==> config.mk <==
export PLATFORM = ihp-sg13g2
export DESIGN_NAME = fft_wb_stream_flat
export DESIGN_NICKNAME = d
export VERILOG_FILES = /design/src/rtl/fft_wb_stream_if.sv /design/src/rtl/fft_wb_stream.sv /design/src/flat_wrapper.sv
export SDC_FILE = /design/constraint.sdc
export NUM_CORES = 1
export LEC_CHECK = 0
export BUFFER_PORTS_ARGS = -buffer_cell sg13g2_buf_2
export CAP_MARGIN = 15
export CELL_PAD_IN_SITES_DETAIL_PLACEMENT = 1
export CELL_PAD_IN_SITES_GLOBAL_PLACEMENT = 1
export CORE_MARGIN = 25
export CORE_UTILIZATION = 53
export DETAILED_ROUTE_END_ITERATION = 10
export PLACE_DENSITY = 0.86
export SYNTH_ARGS = -nofsm -noshare
export SYNTH_HDL_FRONTEND = slang
export SYNTH_SLANG_ARGS = --single-unit
==> constraint.sdc <==
create_clock -name CLK_I -period 2.4 [get_ports CLK_I]
set_clock_uncertainty 0.2 [all_clocks]
set_input_delay 0.12 -clock CLK_I [delete_from_list [all_inputs] [get_ports CLK_I]]
set_output_delay 0.12 -clock CLK_I [all_outputs]
set_load 0.05 [all_outputs]
==> src/rtl/fft_wb_stream_if.sv <==
// Bus bundle for fft_wb_stream: Wishbone slave in, Wishbone master out, and both FFT-core streams.
// slave = the block's view, master = the surrounding system's view.
interface fft_wb_stream_if #(
   parameter int DW = 16,
   parameter int IW = 11
);
   // Wishbone slave side (time-domain samples in)
   logic [2*DW-1:0] DAT_I;
   logic            WE_I;
   logic            STB_I;
   logic            CYC_I;
   logic            ACK_O;
   // Wishbone master side (frequency bins out)
   logic [2*DW-1:0] DAT_O;
   logic [IW-1:0]   IDX_O;
   logic            CYC_O;
   logic            STB_O;
   logic            WE_O;
   logic            ACK_I;
   // stream towards the FFT core
   logic [2*DW-1:0] core_dat_o;
   logic            core_val_o;
   logic            core_last_o;
   logic            core_rdy_i;
   // stream back from the FFT core
   logic [2*DW-1:0] core_dat_i;
   logic            core_val_i;
   logic            core_last_i;
   logic            core_rdy_o;

   modport slave (
      input  DAT_I, WE_I, STB_I, CYC_I, ACK_I,
      input  core_rdy_i, core_dat_i, core_val_i, core_last_i,
      output ACK_O, DAT_O, IDX_O, CYC_O, STB_O, WE_O,
      output core_dat_o, core_val_o, core_last_o, core_rdy_o
   );

   modport master (
      output DAT_I, WE_I, STB_I, CYC_I, ACK_I,
      output core_rdy_i, core_dat_i, core_val_i, core_last_i,
      input  ACK_O, DAT_O, IDX_O, CYC_O, STB_O, WE_O,
      input  core_dat_o, core_val_o, core_last_o, core_rdy_o
   );
endinterface

==> src/rtl/fft_wb_stream.sv <==
// Wishbone front/back-end for a streaming FFT core: strips the cyclic prefix, feeds the core,
// and returns indexed bins through a FIFO. Define FFT_CP_REMOVE_EN to enable CP removal.
module fft_wb_stream #(
   parameter int DW          = 16,
   parameter int NFFT        = 2048,
   parameter int CP_LEN      = 256,
   parameter int OFIFO_DEPTH = 16,
   parameter int IW          = $clog2(NFFT)
) (
   input  logic           CLK_I,
   input  logic           RSTN_I,
   fft_wb_stream_if.slave bus,
   output logic [3:0]     FRM_CNT_O,
   output logic           ERR_O
);
`ifdef FFT_CP_REMOVE_EN
   localparam bit CP_EN = 1'b1;
`else
   localparam bit CP_EN = 1'b0;
`endif
   localparam int CP_E = CP_EN ? CP_LEN : 0;
   localparam int SYM  = CP_E + NFFT;
   localparam int ICW  = $clog2(SYM);
   localparam int AW   = $clog2(OFIFO_DEPTH);
   localparam int EW   = 1 + IW + 2*DW;

   // ---------------- input side ----------------
   logic [ICW-1:0] icnt;
   logic           in_cp;
   logic           in_last;
   logic           req;
   logic           acc;

   assign req     = bus.CYC_I & bus.STB_I & bus.WE_I;
   assign in_last = !in_cp && (icnt == ICW'(SYM-1));
   // CP samples are acked and dropped without waiting for the core
   assign acc     = in_cp ? req : (req & bus.core_rdy_i);

   assign bus.ACK_O       = acc;
   assign bus.core_val_o  = req & !in_cp;
   assign bus.core_last_o = in_last;
   assign bus.core_dat_o  = bus.DAT_I;

   // in_cp is a phase flag so a zero-length prefix needs no special compare
   always_ff @(posedge CLK_I or negedge RSTN_I) begin
      if (!RSTN_I) begin
         icnt  <= '0;
         in_cp <= (CP_E != 0);
      end else if (acc) begin
         if (in_last) begin
            icnt  <= '0;
            in_cp <= (CP_E != 0);
         end else begin
            icnt <= icnt + 1'b1;
            if (in_cp && (icnt == ICW'(CP_E-1)))
               in_cp <= 1'b0;
         end
      end
   end

   // ---------------- core output capture ----------------
   logic [IW-1:0] ocnt;
   logic          ocnt_end;
   logic          full;
   logic          empty;
   logic          push;
   logic          pop;
   logic [AW:0]   wptr;
   logic [AW:0]   rptr;
   logic [EW-1:0] mem [OFIFO_DEPTH];
   logic [EW-1:0] rd_ent;

   assign ocnt_end       = (ocnt == IW'(NFFT-1));
   assign full           = (wptr[AW] != rptr[AW]) && (wptr[AW-1:0] == rptr[AW-1:0]);
   assign empty          = (wptr == rptr);
   assign push           = bus.core_val_i & !full;
   assign bus.core_rdy_o = !full;
   assign rd_ent         = mem[rptr[AW-1:0]];

   always_ff @(posedge CLK_I) begin
      if (push)
         mem[wptr[AW-1:0]] <= {bus.core_last_i, ocnt, bus.core_dat_i};
   end

   always_ff @(posedge CLK_I or negedge RSTN_I) begin
      if (!RSTN_I) begin
         wptr <= '0;
         rptr <= '0;
      end else begin
         if (push) wptr <= wptr + 1'b1;
         if (pop)  rptr <= rptr + 1'b1;
      end
   end

   // an early last resyncs the bin counter so the next frame starts at bin 0
   always_ff @(posedge CLK_I or negedge RSTN_I) begin
      if (!RSTN_I) begin
         ocnt  <= '0;
         ERR_O <= 1'b0;
      end else if (push) begin
         ocnt <= (bus.core_last_i || ocnt_end) ? '0 : ocnt + 1'b1;
         if (bus.core_last_i != ocnt_end)
            ERR_O <= 1'b1;
      end
   end

   // ---------------- frame accounting ----------------
   logic inc;
   logic dec;

   assign inc = acc & in_last;
   assign dec = push & bus.core_last_i;

   always_ff @(posedge CLK_I or negedge RSTN_I) begin
      if (!RSTN_I)
         FRM_CNT_O <= '0;
      else if (inc && !dec && (FRM_CNT_O != 4'd15))
         FRM_CNT_O <= FRM_CNT_O + 4'd1;
      else if (dec && !inc && (FRM_CNT_O != 4'd0))
         FRM_CNT_O <= FRM_CNT_O - 4'd1;
   end

   // ---------------- Wishbone master output ----------------
   logic [2*DW-1:0] dat_q;
   logic [IW-1:0]   idx_q;
   logic            out_last;
   logic            stb;
   logic            cyc;
   logic            cyc_clr;

   assign pop = !empty & (!stb | bus.ACK_I);

   always_ff @(posedge CLK_I or negedge RSTN_I) begin
      if (!RSTN_I) begin
         stb      <= 1'b0;
         out_last <= 1'b0;
         dat_q    <= '0;
         idx_q    <= '0;
      end else if (pop) begin
         stb                       <= 1'b1;
         {out_last, idx_q, dat_q}  <= rd_ent;
      end else if (bus.ACK_I) begin
         stb <= 1'b0;
      end
   end

   // the cycle is only closed once the whole chain is idle after a frame's last bin
   assign cyc_clr = stb & bus.ACK_I & out_last & empty & !push
                  & (FRM_CNT_O == 4'd0) & !bus.CYC_I;

   always_ff @(posedge CLK_I or negedge RSTN_I) begin
      if (!RSTN_I)
         cyc <= 1'b0;
      else if (!empty)
         cyc <= 1'b1;
      else if (cyc_clr)
         cyc <= 1'b0;
   end

   assign bus.DAT_O = dat_q;
   assign bus.IDX_O = idx_q;
   assign bus.STB_O = stb;
   assign bus.WE_O  = stb;
   assign bus.CYC_O = cyc;
endmodule
==> src/flat_wrapper.sv <==
// flat-port wrapper written by rule: the top's interface ports become plain ports
module fft_wb_stream_flat 
#(
   parameter int DW          = 16,
   parameter int NFFT        = 2048,
   parameter int CP_LEN      = 256,
   parameter int OFIFO_DEPTH = 16,
   parameter int IW          = $clog2(NFFT)
)
  (CLK_I, RSTN_I, FRM_CNT_O, ERR_O, bus_DAT_I, bus_WE_I, bus_STB_I, bus_CYC_I, bus_ACK_I, bus_core_rdy_i, bus_core_dat_i, bus_core_val_i, bus_core_last_i, bus_ACK_O, bus_DAT_O, bus_IDX_O, bus_CYC_O, bus_STB_O, bus_WE_O, bus_core_dat_o, bus_core_val_o, bus_core_last_o, bus_core_rdy_o);
  fft_wb_stream_if #(.DW(DW), .IW(IW)) bus_i ();
  input  logic CLK_I;
  input  logic RSTN_I;
  output logic [3:0] FRM_CNT_O;
  output logic ERR_O;
  input wire logic [$bits(bus_i.DAT_I)-1:0] bus_DAT_I;
  input wire logic [$bits(bus_i.WE_I)-1:0] bus_WE_I;
  input wire logic [$bits(bus_i.STB_I)-1:0] bus_STB_I;
  input wire logic [$bits(bus_i.CYC_I)-1:0] bus_CYC_I;
  input wire logic [$bits(bus_i.ACK_I)-1:0] bus_ACK_I;
  input wire logic [$bits(bus_i.core_rdy_i)-1:0] bus_core_rdy_i;
  input wire logic [$bits(bus_i.core_dat_i)-1:0] bus_core_dat_i;
  input wire logic [$bits(bus_i.core_val_i)-1:0] bus_core_val_i;
  input wire logic [$bits(bus_i.core_last_i)-1:0] bus_core_last_i;
  output wire logic [$bits(bus_i.ACK_O)-1:0] bus_ACK_O;
  output wire logic [$bits(bus_i.DAT_O)-1:0] bus_DAT_O;
  output wire logic [$bits(bus_i.IDX_O)-1:0] bus_IDX_O;
  output wire logic [$bits(bus_i.CYC_O)-1:0] bus_CYC_O;
  output wire logic [$bits(bus_i.STB_O)-1:0] bus_STB_O;
  output wire logic [$bits(bus_i.WE_O)-1:0] bus_WE_O;
  output wire logic [$bits(bus_i.core_dat_o)-1:0] bus_core_dat_o;
  output wire logic [$bits(bus_i.core_val_o)-1:0] bus_core_val_o;
  output wire logic [$bits(bus_i.core_last_o)-1:0] bus_core_last_o;
  output wire logic [$bits(bus_i.core_rdy_o)-1:0] bus_core_rdy_o;
  assign bus_i.DAT_I = bus_DAT_I;
  assign bus_i.WE_I = bus_WE_I;
  assign bus_i.STB_I = bus_STB_I;
  assign bus_i.CYC_I = bus_CYC_I;
  assign bus_i.ACK_I = bus_ACK_I;
  assign bus_i.core_rdy_i = bus_core_rdy_i;
  assign bus_i.core_dat_i = bus_core_dat_i;
  assign bus_i.core_val_i = bus_core_val_i;
  assign bus_i.core_last_i = bus_core_last_i;
  assign bus_ACK_O = bus_i.ACK_O;
  assign bus_DAT_O = bus_i.DAT_O;
  assign bus_IDX_O = bus_i.IDX_O;
  assign bus_CYC_O = bus_i.CYC_O;
  assign bus_STB_O = bus_i.STB_O;
  assign bus_WE_O = bus_i.WE_O;
  assign bus_core_dat_o = bus_i.core_dat_o;
  assign bus_core_val_o = bus_i.core_val_o;
  assign bus_core_last_o = bus_i.core_last_o;
  assign bus_core_rdy_o = bus_i.core_rdy_o;
  fft_wb_stream #(.DW(DW), .NFFT(NFFT), .CP_LEN(CP_LEN), .OFIFO_DEPTH(OFIFO_DEPTH), .IW(IW)) u_core (.CLK_I(CLK_I), .RSTN_I(RSTN_I), .bus(bus_i), .FRM_CNT_O(FRM_CNT_O), .ERR_O(ERR_O));
endmodule
; ---- Yosys cells after proc, flatten, opt, wreduce, memory -nomap -nowiden
; Memories as Yosys holds them, arrays and structs flattened. A register that Yosys moved wholly into a read port is not among the register bits.
; Cells that the tools add are included.
[totals]
register_bits = 40
mem_bits_rw = 704
in_bits = 73
wordCells = 76
n_memories = 1
[classes]
addsub = 6
eq_ne = 8
mux = 13
bitwise_logic = 15
n_reduce_logical = 24
[mem_list]
columns = name, depth, word_bits, rd, rd_ports_with_merged_regs, write_ports, line_no
row1 = u_core.mem, 16, 44, 1, 1, 1, fft_wb_stream.sv:70  ; logic [EW-1:0] mem [OFIFO_DEPTH];
[op_table]
columns = op, count
row1 = $add 11x1->11 const B, 2
row2 = $eq 11x11->1 const B, 2
row3 = $mux 11, 2
row4 = $and 1x1->1, 14
row5 = $add 5x1->5 const B, 2
row6 = $logic_not 1->1, 9
row7 = $mux 1, 9
row8 = $mux 4, 2
row9 = $logic_and 1x1->1, 7
row10 = $reduce_bool 2->1, 3
row11 = $eq 5x5->1, 1
row12 = $add 4x1->4 const B, 1
row13 = $eq 4x4->1, 1
row14 = $logic_not 4->1, 1
row15 = $ne 4x4->1 const B, 1
row16 = $reduce_and 2->1, 2
row17 = $reduce_bool 4->1, 1
row18 = $sub 4x1->4 const B, 1
row19 = $ne 1x1->1, 2
row20 = $ne 2x2->1 const B, 1
row21 = $logic_or 1x1->1, 1
row22 = $or 1x1->1, 1

; ---- Depth between registers and ports, before layout
; Gate-level depths: netlist of the first run.
[depth]
word_depth = 10
depth_mapped = 12
ltp_nobuf = 7

; ---- Worst setup path before layout of the first run
; Ideal clock, no wire load.
[synth_path]
kind = reg2reg
startpoint = register u_core.wptr[1]
endpoint = memory u_core.mem[11][40] (netlist name)
setup_ns = 0.122
arrival_ns = 1.348
t_required_ns = 2.078
slack_ns = 0.730
path_stages_with_launch = 13
period_less_slack_ns = 1.670
path_cell_list = dfrbpq_1 > buf_16 > xnor2_1 > and4_2 > buf_8 > a21oi_2 > buf_8 > nand3_1 > buf_4 > or2_2 > buf_16 > buf_16 > mux2_1
[synth_via]
elab_chain_len = 6
[synth_rtl]
columns = item, line_no
row1 = from (decl), fft_wb_stream.sv:68  ; logic [AW:0] wptr;
row2 = from (signal assigned), fft_wb_stream.sv:90  ; if (push) wptr <= wptr + 1'b1;
row3 = $eq 4x4->1, fft_wb_stream.sv:74  ; assign full = (wptr[AW] != rptr[AW]) && (wptr[AW-1:0] == rptr[AW-1:0]);
row4 = $logic_and 1x1->1, fft_wb_stream.sv:74
row5 = $logic_not 1->1, fft_wb_stream.sv:76  ; assign push = bus.core_val_i & !full;
row6 = $and 1x1->1, fft_wb_stream.sv:76
row7 = $mux 1, fft_wb_stream.sv:81  ; if (push)
row8 = $mux 1 (not written as such), fft_wb_stream.sv:82  ; mem[wptr[AW-1:0]] <= {bus.core_last_i, ocnt, bus.core_dat_i};
row9 = to (decl), fft_wb_stream.sv:70
; Parallel ways exist; a longest one is shown, timed or not.

; ---- Worst setup path after layout of the first run
[layout_path]
startpoint = register u_core.rptr[0]
endpoint = register u_core.dat_q[27], in the netlist u_core.bus.DAT_O[27] (read register of u_core.mem)
[layout_via]
elab_chain_len = 3
[layout_rtl]
columns = item, line_no
row1 = from (decl), fft_wb_stream.sv:69  ; logic [AW:0] rptr;
row2 = from (signal assigned), fft_wb_stream.sv:91  ; if (pop) rptr <= rptr + 1'b1;
row3 = $eq 5x5->1, fft_wb_stream.sv:75  ; assign empty = (wptr == rptr);
row4 = $logic_not 1->1, fft_wb_stream.sv:131  ; assign pop = !empty & (!stb | bus.ACK_I);
row5 = $and 1x1->1, fft_wb_stream.sv:131
row6 = to (decl), fft_wb_stream.sv:124  ; logic [2*DW-1:0] dat_q;
; Parallel ways exist; a longest one is shown, timed or not.
; A chain may end at the register's enable or synchronous reset.

==> results of run 1 <==
[per-layer routing]
metal | wire length [µm] | vias to the layer above
Metal1 | - | 10700
Metal2 | 80100 | 11300
Metal3 | 59900 | 519
Metal4 | 4060 | 4
Metal5 | 9 | -
[synth_stat cells, types with 6 or more instances]
library cell	count	area, µm²
dfrbpq_1	787	38600
mux2_1	706	12800
buf_1	184	1340
mux4_1	176	6710
a22oi_1	88	955
buf_8	63	1490
a21oi_1	55	499
a21o_1	47	597
nand2_1	32	232
buf_2	27	245
buf_16	24	1090
xnor2_1	22	319
o21ai_1	19	172
nand4_1	13	142
buf_4	11	160
nand3_1	11	99.8
nor2_2	10	109
nand2b_1	9	81.6
nor2_1	8	58.1
nor3_1	7	63.5
inv_1	6	32.7
[registers in the layout, summed over array words and instances (netlist names)]
register	cells
u_core.ERR_O	1
u_core.FRM_CNT_O	4
u_core.wptr	5
u_core.bus.DAT_O	32
u_core.out_last	1
u_core.rptr	5
u_core.bus.IDX_O	11
u_core.icnt	11
u_core.ocnt	11
u_core.bus.STB_O	1
u_core.bus.CYC_O	1
u_core.mem	704
[per-stage QoR]
| step | power, mW | instance area (µm²) | hold slack [ps] |
|---|---|---|---|
| 2_1_floorplan | 37.4 | 71300 | 17.0 |
| 3_3_place_gp | 39.8 | 70900 | 40.2 |
| 3_5_place_dp | 40.6 | 70900 | 40.2 |
| 4_1_cts | 52.7 | 77400 | 1.68 |
| 5_1_grt | 54.5 | 77600 | 36.3 |
| 6_report | 52.9 | 77600 | 40.0 |
[power by group through the flow]
stage               Sequential, mW  Clock [mW]  Combinational [mW]
global route                  28.0        12.4                14.2
CTS                           27.5        11.9                13.3
finish                        27.6        11.9                13.4
detailed placement            27.6           0                13.0
floorplan                     27.0           0                10.4
global placement              27.2           0                12.6
[worst min-delay path by stage]
| stage | cells past startpoint | from | slack [ps] | endpoint |
|---|---|---|---|---|
| 2_1_floorplan | 0 | RSTN_I | 20 | u_core.ERR_O$_DFFE_PN0P_ |
| 3_3_place_gp | 0 | bus_DAT_I[14] | 40 | bus_core_dat_o[14] |
| 3_5_place_dp | 0 | bus_DAT_I[14] | 40 | bus_core_dat_o[14] |
| 4_1_cts | 6 | bus_WE_I | 2 | u_core.icnt[1]$_DFFE_PN0P_ |
| 5_1_grt | 6 | bus_WE_I | 40 | u_core.icnt[1]$_DFFE_PN0P_ |
| 6_report | 0 | bus_DAT_I[14] | 40 | bus_core_dat_o[14] |
[cells by family (layout without fill, tap and decap cells)]
logic type      count (synthesis)  count (layout)
mux                           882             882
flops                         787             787
buf+inv                       316             627
compound gates                212             212
simple gates                  118             118
xor+xnor                       27              27
other cells                     1             704
[layout make-up]
class                      count  area, µm²
timing repair buffer         490       4680
sequential                   787      38600
multi-input combinational   1239      23300
clock buffer                 130       5900
inverter                       7       39.9
tie                          704       5110
fill                        6586      46400
[worst max-delay path, stage by stage (launching register included)]
cell and delay (ps):
dfrbpq_1 270, buf_1 250, buf_1 330, buf_1 410
mux4_1 340, a22oi_1 140, a21oi_1 100, a21o_1 130
[timing repair]
action / CTS / global route
setup endpoints to repair: 0 / 110
hold buffers: 41 / 0
gates resized for setup: 0 / 7
hold endpoints to repair: 406 / 0
setup buffers: 0 / 10
==> results.md, run 1 <==
- Initial antenna violation count: 0
- Drt drc: 0
- Largest fanout on the critical path: 8
- Metal3 track demand over resource: 16.9%
- Layout cell share with drive strength beyond 1: 10.5%
- Yosys cell types: 38
- Clock Tree Buf Depth: 3
- Predominant post-synthesis flop cell: dfrbpq_1
- DR vias: 22500
- H-Tree Depth: 4
- Outcome: complete, but fails checks
- Maximum vdd drop: 0.0139 V
- Tap cell count: 0
- Kind of critical path: reg2reg
- Antenna cells: 0
- I/O Pins: 160
- Failing checks: fanout limit
- Leak pwr: 3180 nW
- Initial core utilization: 53.4%
- Post-route setup TNS: 0 ps
- Reg-to-Reg End: u_core.bus.DAT_O[27]$_DFFE_PN0P_
- Sw Ratio: 23.1%
- Final-report hold violation count: 0
- Most common library cell in the layout ignoring fill and taps: dfrbpq_1
- DP Wirelength: 98600 µm
- CP Data Required Time: 2440 ps
- Part of the power in the clock network: 22.5%
- IO Port Bufs: 95
- Compound-Gate Fraction of Synth Area: 3.42%
- Max_slew headroom: between 70% and 80%
- Register area share after synthesis: a little under 60%
- Element type at the critical path end: flop
- Most frequent cells in the layout: 787 x dfrbpq_1, 706 x mux2_1, 704 x tiehi, 251 x buf_1, 176 x mux4_1
- Final #Nets: 3418
- WL/cell: between 40 and 50 µm
- Share of power burned in registers: 52.1%
- Largest family of logic cells by synthesized area: multiplexers
- #FFs+latches synth: 787
- First-pass GRT wire length: ~210000 µm
- WP data arrival: 2340 ps
- Routed wire length: 144000 µm
- Metal4 Use GR: less than 1%
- FP Rows: 93
- Synth Cell Area: 66200 µm²
- Max Slew Vio Count: 0
- DP Cell Count: 3176
- Largest net degree at the start of global routing: 17
- CTS buffer count: 116
- Antenna Nets Post-Route: 0
- P per Cell Area: 682 nW/µm²
- Mapped Cells: 2343
- Grt peak-use layer: Metal2
- Final Setup Violations: 0
- Simple-gate share of the synthesized area: 1.74%
- DR vias/cell: 6.71
- Gr usage total: 11.2%
- Util after Layout: 62.6%
- Cell Count, Final, Fillers Out: between 3000 and 4000
- RD Place Congestion: 0.489
- Die area: 163000 µm²
- Critical path endpoint: u_core.bus.DAT_O[27]$_DFFE_PN0P_
- Int Power: 40.7 mW
- Fmax achieved: about 440 MHz
- Clk pin slew, worst setup/hold paths: 20 ps
- Crit start category: flop
- Hold crit path type: in2out
- Xor and xnor area share after synthesis: 0.592%
- Die H: around 400 µm
- Max_cap viols: 0
- First-pass detailed-route iteration total: 5
- Die width: ~400 µm
- Switching pwr: ~12 mW
- Gate power share: 25.4%
- Root buf cell: buf_16
- Initial DRC Count: 1529
- Min Tclk post-route: between 2000 and 2500 ps
- Reg2reg setup slack: 100 ps
- CTS tree: done
- # clock sinks: 787
- CP startpoint: u_core.rptr[0]$_DFFE_PN0P_
- Core Region: 124000 µm²
- Worst Tran Pin Value: 672 ps
- Layout area overhead: 17.1%
- Vias in the first global route: 24200
- GRT overflow: 0
- Fin crit share: 95.7%
- Worst skew pair latency: 360 ps
- Setup WS post-layout: 103 ps
- Post-Place Worst Slack: around 68 ps
- Multiplexer share of the synthesized area: 29.5%
- Global routing usage on Metal2: ~29%
- Avg Inst Size Synth: 28.3 µm²
- RR Startpoint: u_core.rptr[0]$_DFFE_PN0P_
- R2R cell count: 7
- Yosys warnings: 1
- Max-fanout violation count: 1
(Power assumes the default switching activity.)
==> run 2, diff against run 1 <==
- CORE_UTILIZATION: 53 -> 57
- PLACE_DENSITY: 0.86 -> 0.91
- SETUP_SLACK_MARGIN: default -> 0.5
- clock period: 2.4 -> 2.79 ns (I/O delays scaled with it)
==> run 2 against run 1 <==
Clock power fell by 12%. Global-route usage grew 3.2 points. Register-to-register slack better by 400 ps. Sequential cell count did not move. The flow still finishes with violations (fanout limit). Hold slack improved by 39 ps. Final cell count down 0.24%. Non-clock buffer count down 8.
==> results.md, run 2 (synthesis results as in run 1) <==
- Switching pwr: 11.8 mW (-3.6%)
- Fin area: 77400 µm² (-0.22%)
- Post-route setup TNS: 0 ps (unchanged)
- Cell Count, Final, Fillers Out: 3349 (-0.24%)
- Worst Tran Pin Value: 715 ps (+42.8 ps)
- Hold crit path type: in2out
- Clock Tree Buf Depth: 3 (unchanged)
- DR vias: 25200 (+12%)
- Layout cell share with drive strength beyond 1: 10.7% (+0.11 points)
- Root buf cell: buf_16
- Min Tclk post-route: 2290 ps (-7.13 ps)
- Placed cell area: 70700 µm² (-0.29%)
- Failing checks: fanout limit
- Post-Place Worst Slack: 320 ps (+252 ps)
- Max_slew headroom: 71.5% (-1.7 points)
- Gr usage total: 14.4% (+3.2 points)
- Crit start category: flop
- Critical path depth: 9 (+2)
- Final #Nets: 3410 (-0.23%)
- First-pass GRT wire length: 246000 µm (+17%)
- Drt drc: 0 (unchanged)
- CP max-delay cell: dfrbpq_1
- Gate power share: 26.0% (+0.6 points)
- Hold path cells: 0 (unchanged)
- Tap cell count: 0 (unchanged)
- Core Region: 114000 µm² (-7.7%)
- RSZ-0062 raised after global routing: no
- Fin crit share: 82.1% (-14 points)
- Largest fanout on the critical path: 8 (unchanged)
- Sw Ratio: 25.2% (+2.1 points)
- CTS buffer count: 116 (unchanged)
- Initial DRC Count: 2352 (+54%)
- WP data arrival: 2320 ps (-20 ps)
- DP Wirelength: 98200 µm (-0.44%)
- Fillers: 5777 (-12%)
- DR vias/cell: 7.52 (+12%)
- Maximum vdd drop: 0.0240 V (+73%)
- WL/cell: 51.8 µm (+21%)
- Die area: 153000 µm² (-6.2%)
- Antenna Nets Post-Route: 0 (unchanged)
- DP Cell Count: 3168 (-0.25%)
- CTS tree: done
- # clock sinks: 787 (unchanged)
- Final Setup Violations: 0 (unchanged)
- Setup WS post-layout: 500 ps (+397 ps)
- Final-report hold violation count: 0 (unchanged)
- FP Rows: 89 (-4.3%)
- R2R cell count: 9 (+2)
- Max incr delay on CP: 260 ps (-150 ps)
- GRT overflow: 0 (unchanged)
- Share of power burned in registers: 51.5% (-0.6 points)
- Fmax achieved: 437 MHz (+0.31%)
- Int Power: 35.0 mW (-14%)
- CP Data Required Time: 2820 ps (+380 ps)
- Largest net degree at the start of global routing: 17 (unchanged)
- Initial antenna violation count: 1 (+1)
- Layout area overhead: 16.9%
- Outcome: complete, but fails checks
- Die H: 391 µm (-3.1%)
- H-Tree Depth: 4 (unchanged)
- Initial core utilization: 57.9% (+4.4 points)
- Most frequent cells in the layout: 786 x dfrbpq_1, 706 x mux2_1, 704 x tiehi, 243 x buf_1, 176 x mux4_1
- Part of the power in the clock network: 22.5% (about the same)
- Vias in the first global route: 25700 (+5.8%)
- Cells along the critical path: xnor2_1 -> and4_2 -> a21oi_2 -> nand3b_1 -> buf_4 -> nor2_2 -> buf_1 -> buf_2 -> mux2_1
- Element type at the critical path end: flop
- Max_cap viols: 0 (unchanged)
- P per Cell Area: 605 nW/µm² (-11%)
- Most common library cell in the layout ignoring fill and taps: dfrbpq_1
- Antenna cells: 0 (unchanged)
- Max-fanout violation count: 1 (unchanged)
- Die width: 391 µm (-3.1%)
- CP Buf/Inv Count: 3 (unchanged)
- I/O Pins: 160 (unchanged)
- Crit path max-delay family: simple AND/OR/NAND/NOR gates
- Routed wire length: 174000 µm (+20%)
- Max Slew Vio Count: 0 (unchanged)
- IO Port Bufs: 95 (unchanged)
- Leak pwr: 2590 nW (-18%)
- Worst skew pair latency: 360 ps (about the same)
- First-pass detailed-route iteration total: 5 (unchanged)
- RD Place Congestion: 0.501 (+2.6%)
- Max FFs per register: 704 (unchanged)
- Clk pin slew, worst setup/hold paths: 30 ps (about the same)
- Kind of critical path: reg2reg
[run 2: cell types whose count changed in the layout (fill, tap and decap cells not counted), moves of 2 or more]
cell	previous run	this run
buf_2	165	172
buf_8	23	14
buf_1	251	243
buf_4	10	12
[run 2: power groups by stage]
stage	logic [mW]	clock network (mW)	registers, mW
after floorplan	8.93	0	23.2
after global placement	10.7	0	23.4
after detailed placement	11.1	0	23.7
after CTS	11.7	10.3	23.8
after global routing	12.7	10.8	24.3
final	12.2	10.5	24.1
[run 2: final timing paths]
| kind | start | slack, ps | endpoint |
|---|---|---|---|
| worst max-delay path | u_core.rptr[1]$_DFFE_PN0P_ | 500 | u_core.mem[9][34]$_DFFE_PP_ |
| worst min-delay path | bus_DAT_I[16] | 80 | bus_core_dat_o[16] |
| worst max register to register | u_core.rptr[1]$_DFFE_PN0P_ | 500 | u_core.mem[9][34]$_DFFE_PP_ |
| worst min register to register | u_core.icnt[6]$_DFFE_PN0P_ | 80 | u_core.icnt[6]$_DFFE_PN0P_ |
| max in group asynchronous | RSTN_I | 1340 | u_core.bus.DAT_O[15]$_DFFE_PN0P_ |
| min in group asynchronous | RSTN_I | 250 | u_core.bus.IDX_O[7]$_DFFE_PN0P_ |
[run 2: worst reg2reg max path, stage delays in order (launching register included)]
cell	delay (ps)
dfrbpq_1	260
xnor2_1	150
and4_2	180
a21oi_2	220
nand3b_1	140
buf_4	120
nor2_2	240
buf_1	200
buf_2	220
mux2_1	230
[run 2: repair_timing]
action                                 4_1_cts  5_1_grt
hold buffers                                41        0
setup buffers                                2        8
gates resized for setup                     18       19
endpoints found under the hold margin      392        0
pin swaps                                    3        4
setup endpoints to repair                  387      278
gates cloned                                 0        0
[run 2: final cells by class]
class	instances	area (µm²)	area share [%]
inverter	7	39.9	0.0515
multi-input combinational	1239	23300	30.1
clock buffer	130	5900	7.61
timing repair buffer	482	4500	5.81
tie	704	5110	6.60
sequential	787	38600	49.8
[run 2: through the flow]
| stage | util (%) | power, mW | hold slack [ps] |
|---|---|---|---|
| finish | 67.6 | 46.8 | 79.0 |
| global route | 67.6 | 47.9 | 79.4 |
| CTS | 67.5 | 45.7 | 73.3 |
| detailed placement | 61.7 | 34.8 | 75.0 |
| global placement | 61.7 | 34.1 | 71.7 |
| floorplan | - | 32.1 | 36.5 |
[run 2: metal layers]
| layer | global-route usage [%] | wire length, µm | part of all wire [%] | vias up |
|---|---|---|---|---|
| Metal3 | 19.7 | 66700 | 38 | 1434 |
| Metal1 | - | - | - | 10700 |
| Metal5 | 0 | 192 | 0.11 | - |
| Metal4 | 1.42 | 12500 | 7.2 | 18 |
| Metal2 | 38.5 | 94300 | 54 | 13000 |
==> run 3, diff against run 2 <==
- CORE_UTILIZATION: 57 -> 48
- PLACE_DENSITY: 0.91 -> 0.82
- clock period: 2.79 -> 2.1 ns (I/O delays scaled with it)
==> run 3 against run 2 <==
Utilization decreased by 4.2 points. Clock power increased by 32%. Highest routed layer unchanged. The run still ends with fanout limit unresolved. Setup slack got worse by 380 ps. Maximum frequency increased by 16%. Design area increased by 11%. Hold slack got worse by 69 ps. Critical path depth unchanged. Global-route usage decreased by 3.5 points. First-iteration DRC count decreased by 11%. Sequential share of layout area decreased by 5.1 points. Via count increased by 1.1%. Register-to-register slack got worse by 380 ps.
==> results.md, run 3 (synthesis results as in run 1) <==
- Hold WS: 10.0 ps (-69.0 ps)
- Layout cell share with drive strength beyond 1: 18.9% (+8.2 points)
- Sw Ratio: 24.9% (-0.27 points)
- H-Tree Depth: 4 (unchanged)
- Max_cap viols: 0 (unchanged)
- CP Buf/Inv Count: 3 (unchanged)
- Min Tclk post-route: 1970 ps (-315 ps)
- Vias in the first global route: 24900 (-2.8%)
- Max incr delay on CP: 200 ps (-60 ps)
- Clk pin slew, worst setup/hold paths: 30 ps (about the same)
- DP Wirelength: 97600 µm (-0.61%)
- Initial core utilization: 48.7% (-9.2 points)
- Metal4 wire len: 12400 µm (-0.40%)
- Int Power: 49.2 mW (+40%)
- Outcome: complete, but fails checks
- Maximum vdd drop: 0.0117 V (-51%)
- Die width: 422 µm (+7.8%)
- Max-fanout violation count: 1 (unchanged)
- Routed wire length: 181000 µm (+4.4%)
- Worst skew pair latency: 370 ps (about the same)
- Clock Tree Buf Depth: 3 (unchanged)
- Final-report hold violation count: 0 (unchanged)
- P per Cell Area: 759 nW/µm² (+26%)
- WL/cell: 51.2 µm (-1.2%)
- Initial DRC Count: 2092 (-11%)
- RD Place Congestion: 0.489 (-2.4%)
- Worst Tran Pin Value: 334 ps (-381 ps)
- Final Setup Violations: 0 (unchanged)
- Failing checks: fanout limit
- DP Cell Count: 3205 (+1.2%)
- CTS tree: done
- WP data arrival: 1990 ps (-330 ps)
- Most common library cell in the layout ignoring fill and taps: dfrbpq_1
- WL Metal3: 69700 µm (+4.6%)
- Crit start category: flop
- Antenna Nets Post-Route: 0 (unchanged)
- CP Data Required Time: 2120 ps (-700 ps)
- GRT overflow: 0 (unchanged)
- Largest net degree at the start of global routing: 17 (unchanged)
- First-pass detailed-route iteration total: 5 (unchanged)
- Kind of critical path: reg2reg
- Layout area overhead: 30.2%
- Total Power: 65.5 mW (+40%)
- Gate power share: 30.1% (+4.1 points)
- Die area: 178000 µm² (+16%)
- Register Area: 38600 µm² (about the same)
- # clock sinks: 787 (unchanged)
- Switching pwr: 16.3 mW (+38%)
- IO Port Bufs: 95 (unchanged)
- FP Rows: 97 (+9.0%)
- Max_slew headroom: 86.7% (+15 points)
- Fillers: 6994 (+21%)
- CP max-delay cell: dfrbpq_1
- Largest fanout on the critical path: 6 (-2)
- Max Slew Vio Count: 0 (unchanged)
- Element type at the critical path end: flop
- Crit path max-delay family: simple AND/OR/NAND/NOR gates
- Initial antenna violation count: 0 (-1)
- Die H: 422 µm (+7.8%)
- First-pass GRT wire length: 220000 µm (-10%)
- DRT Metal2 WL: 98900 µm (+4.9%)
- Fin crit share: 94.0% (+12 points)
- Cell Count, Final, Fillers Out: 3537 (+5.6%)
- Drt drc: 0 (unchanged)
- DR vias/cell: 7.19 (-4.3%)
- Cells along the critical path: xnor2_1 -> and4_2 -> a21oi_2 -> nand3b_1 -> buf_4 -> nor2_2 -> buf_8 -> buf_16 -> mux2_1
- Hold crit path type: in2out
- Fmax achieved: 506 MHz (+16%)
- Part of the power in the clock network: 21.2% (-1.3 points)
- Share of power burned in registers: 48.7% (-2.8 points)
- RSZ-0062 raised after global routing: yes
- Max FFs per register: 704 (unchanged)
- I/O Pins: 160 (unchanged)
- DR vias: 25400 (+1.1%)
- Root buf cell: buf_16
- CTS buffer count: 116 (unchanged)
- Final #Nets: 3597 (+5.5%)
- Tap cell count: 0 (unchanged)
- Most frequent cells in the layout: 780 x dfrbpq_1, 706 x mux2_1, 704 x tiehi, 270 x buf_16, 185 x buf_1
- Top Layer Used: Metal5
- Leak pwr: 3600 nW (+39%)
- Gr usage total: 10.9% (-3.5 points)
- Core Region: 136000 µm² (+19%)
- Multi-input gate area: 23600 µm² (+1.3%)
[run 3: path summary, 6_finish.rpt]
| path | slack, ps | start | cells past startpoint | to |
|---|---|---|---|---|
| max | 130 | u_core.wptr[3]$_DFFE_PN0P_ | 9 | u_core.mem[13][25]$_DFFE_PP_ |
| max reg2reg | 130 | u_core.wptr[3]$_DFFE_PN0P_ | 9 | u_core.mem[13][25]$_DFFE_PP_ |
| max in group asynchronous | 840 | RSTN_I | 4 | u_core.bus.DAT_O[8]$_DFFE_PN0P_ |
| min reg2reg | 80 | u_core.icnt[10]$_DFFE_PN0P_ | 1 | u_core.icnt[10]$_DFFE_PN0P_ |
| min | 10 | bus_DAT_I[13] | 0 | bus_core_dat_o[13] |
| min in group asynchronous | 210 | RSTN_I | 2 | u_core.rptr[4]$_DFFE_PN0P_ |
[run 3: per-layer routing]
metal	vias to the layer above	global-route usage, %
Metal1	11100	-
Metal2	13100	28.6
Metal3	1213	15.9
Metal4	16	0.362
Metal5	-	0.0172
[run 3: power groups by stage]
stage | registers [mW] | clock network, mW | logic, mW
CTS | 31.3 | 13.6 | 16.6
detailed placement | 31.4 | 0 | 15.0
global placement | 31.1 | 0 | 14.6
floorplan | 30.8 | 0 | 11.9
finish | 31.9 | 13.9 | 19.7
global route | 32.2 | 14.4 | 20.5
[run 3: metrics by stage]
step           worst slack [ps]  instance area [µm²]  util [%]  setup TNS (ps)
2_1_floorplan               483                71400         -               0
5_1_grt                    18.8                86300      63.4               0
3_5_place_dp              -51.5                71200      52.3            -201
4_1_cts                     356                81300      59.8               0
3_3_place_gp              -25.0                71200      52.3           -43.4
6_report                    125                86300      63.4               0
[run 3: repair_timing]
action                                  4_1_cts  5_1_grt
resized for setup                           367      407
setup buffers                                63       97
endpoints found under the setup margin      760      772
pin swaps                                    18       40
gates cloned                                  0        0
hold endpoints to repair                    375        0
hold buffers                                 41        0
[run 3: area by class of cell]
type / count / share of cell area [%]
Clock buffer: 130 / 6.84
Inverter: 7 / 0.0463
Tie cell: 704 / 5.92
Sequential cell: 787 / 44.7
Antenna cell: 1 / 0.00631
Timing Repair Buffer: 669 / 15.1
Multi-Input combinational cell: 1239 / 27.4
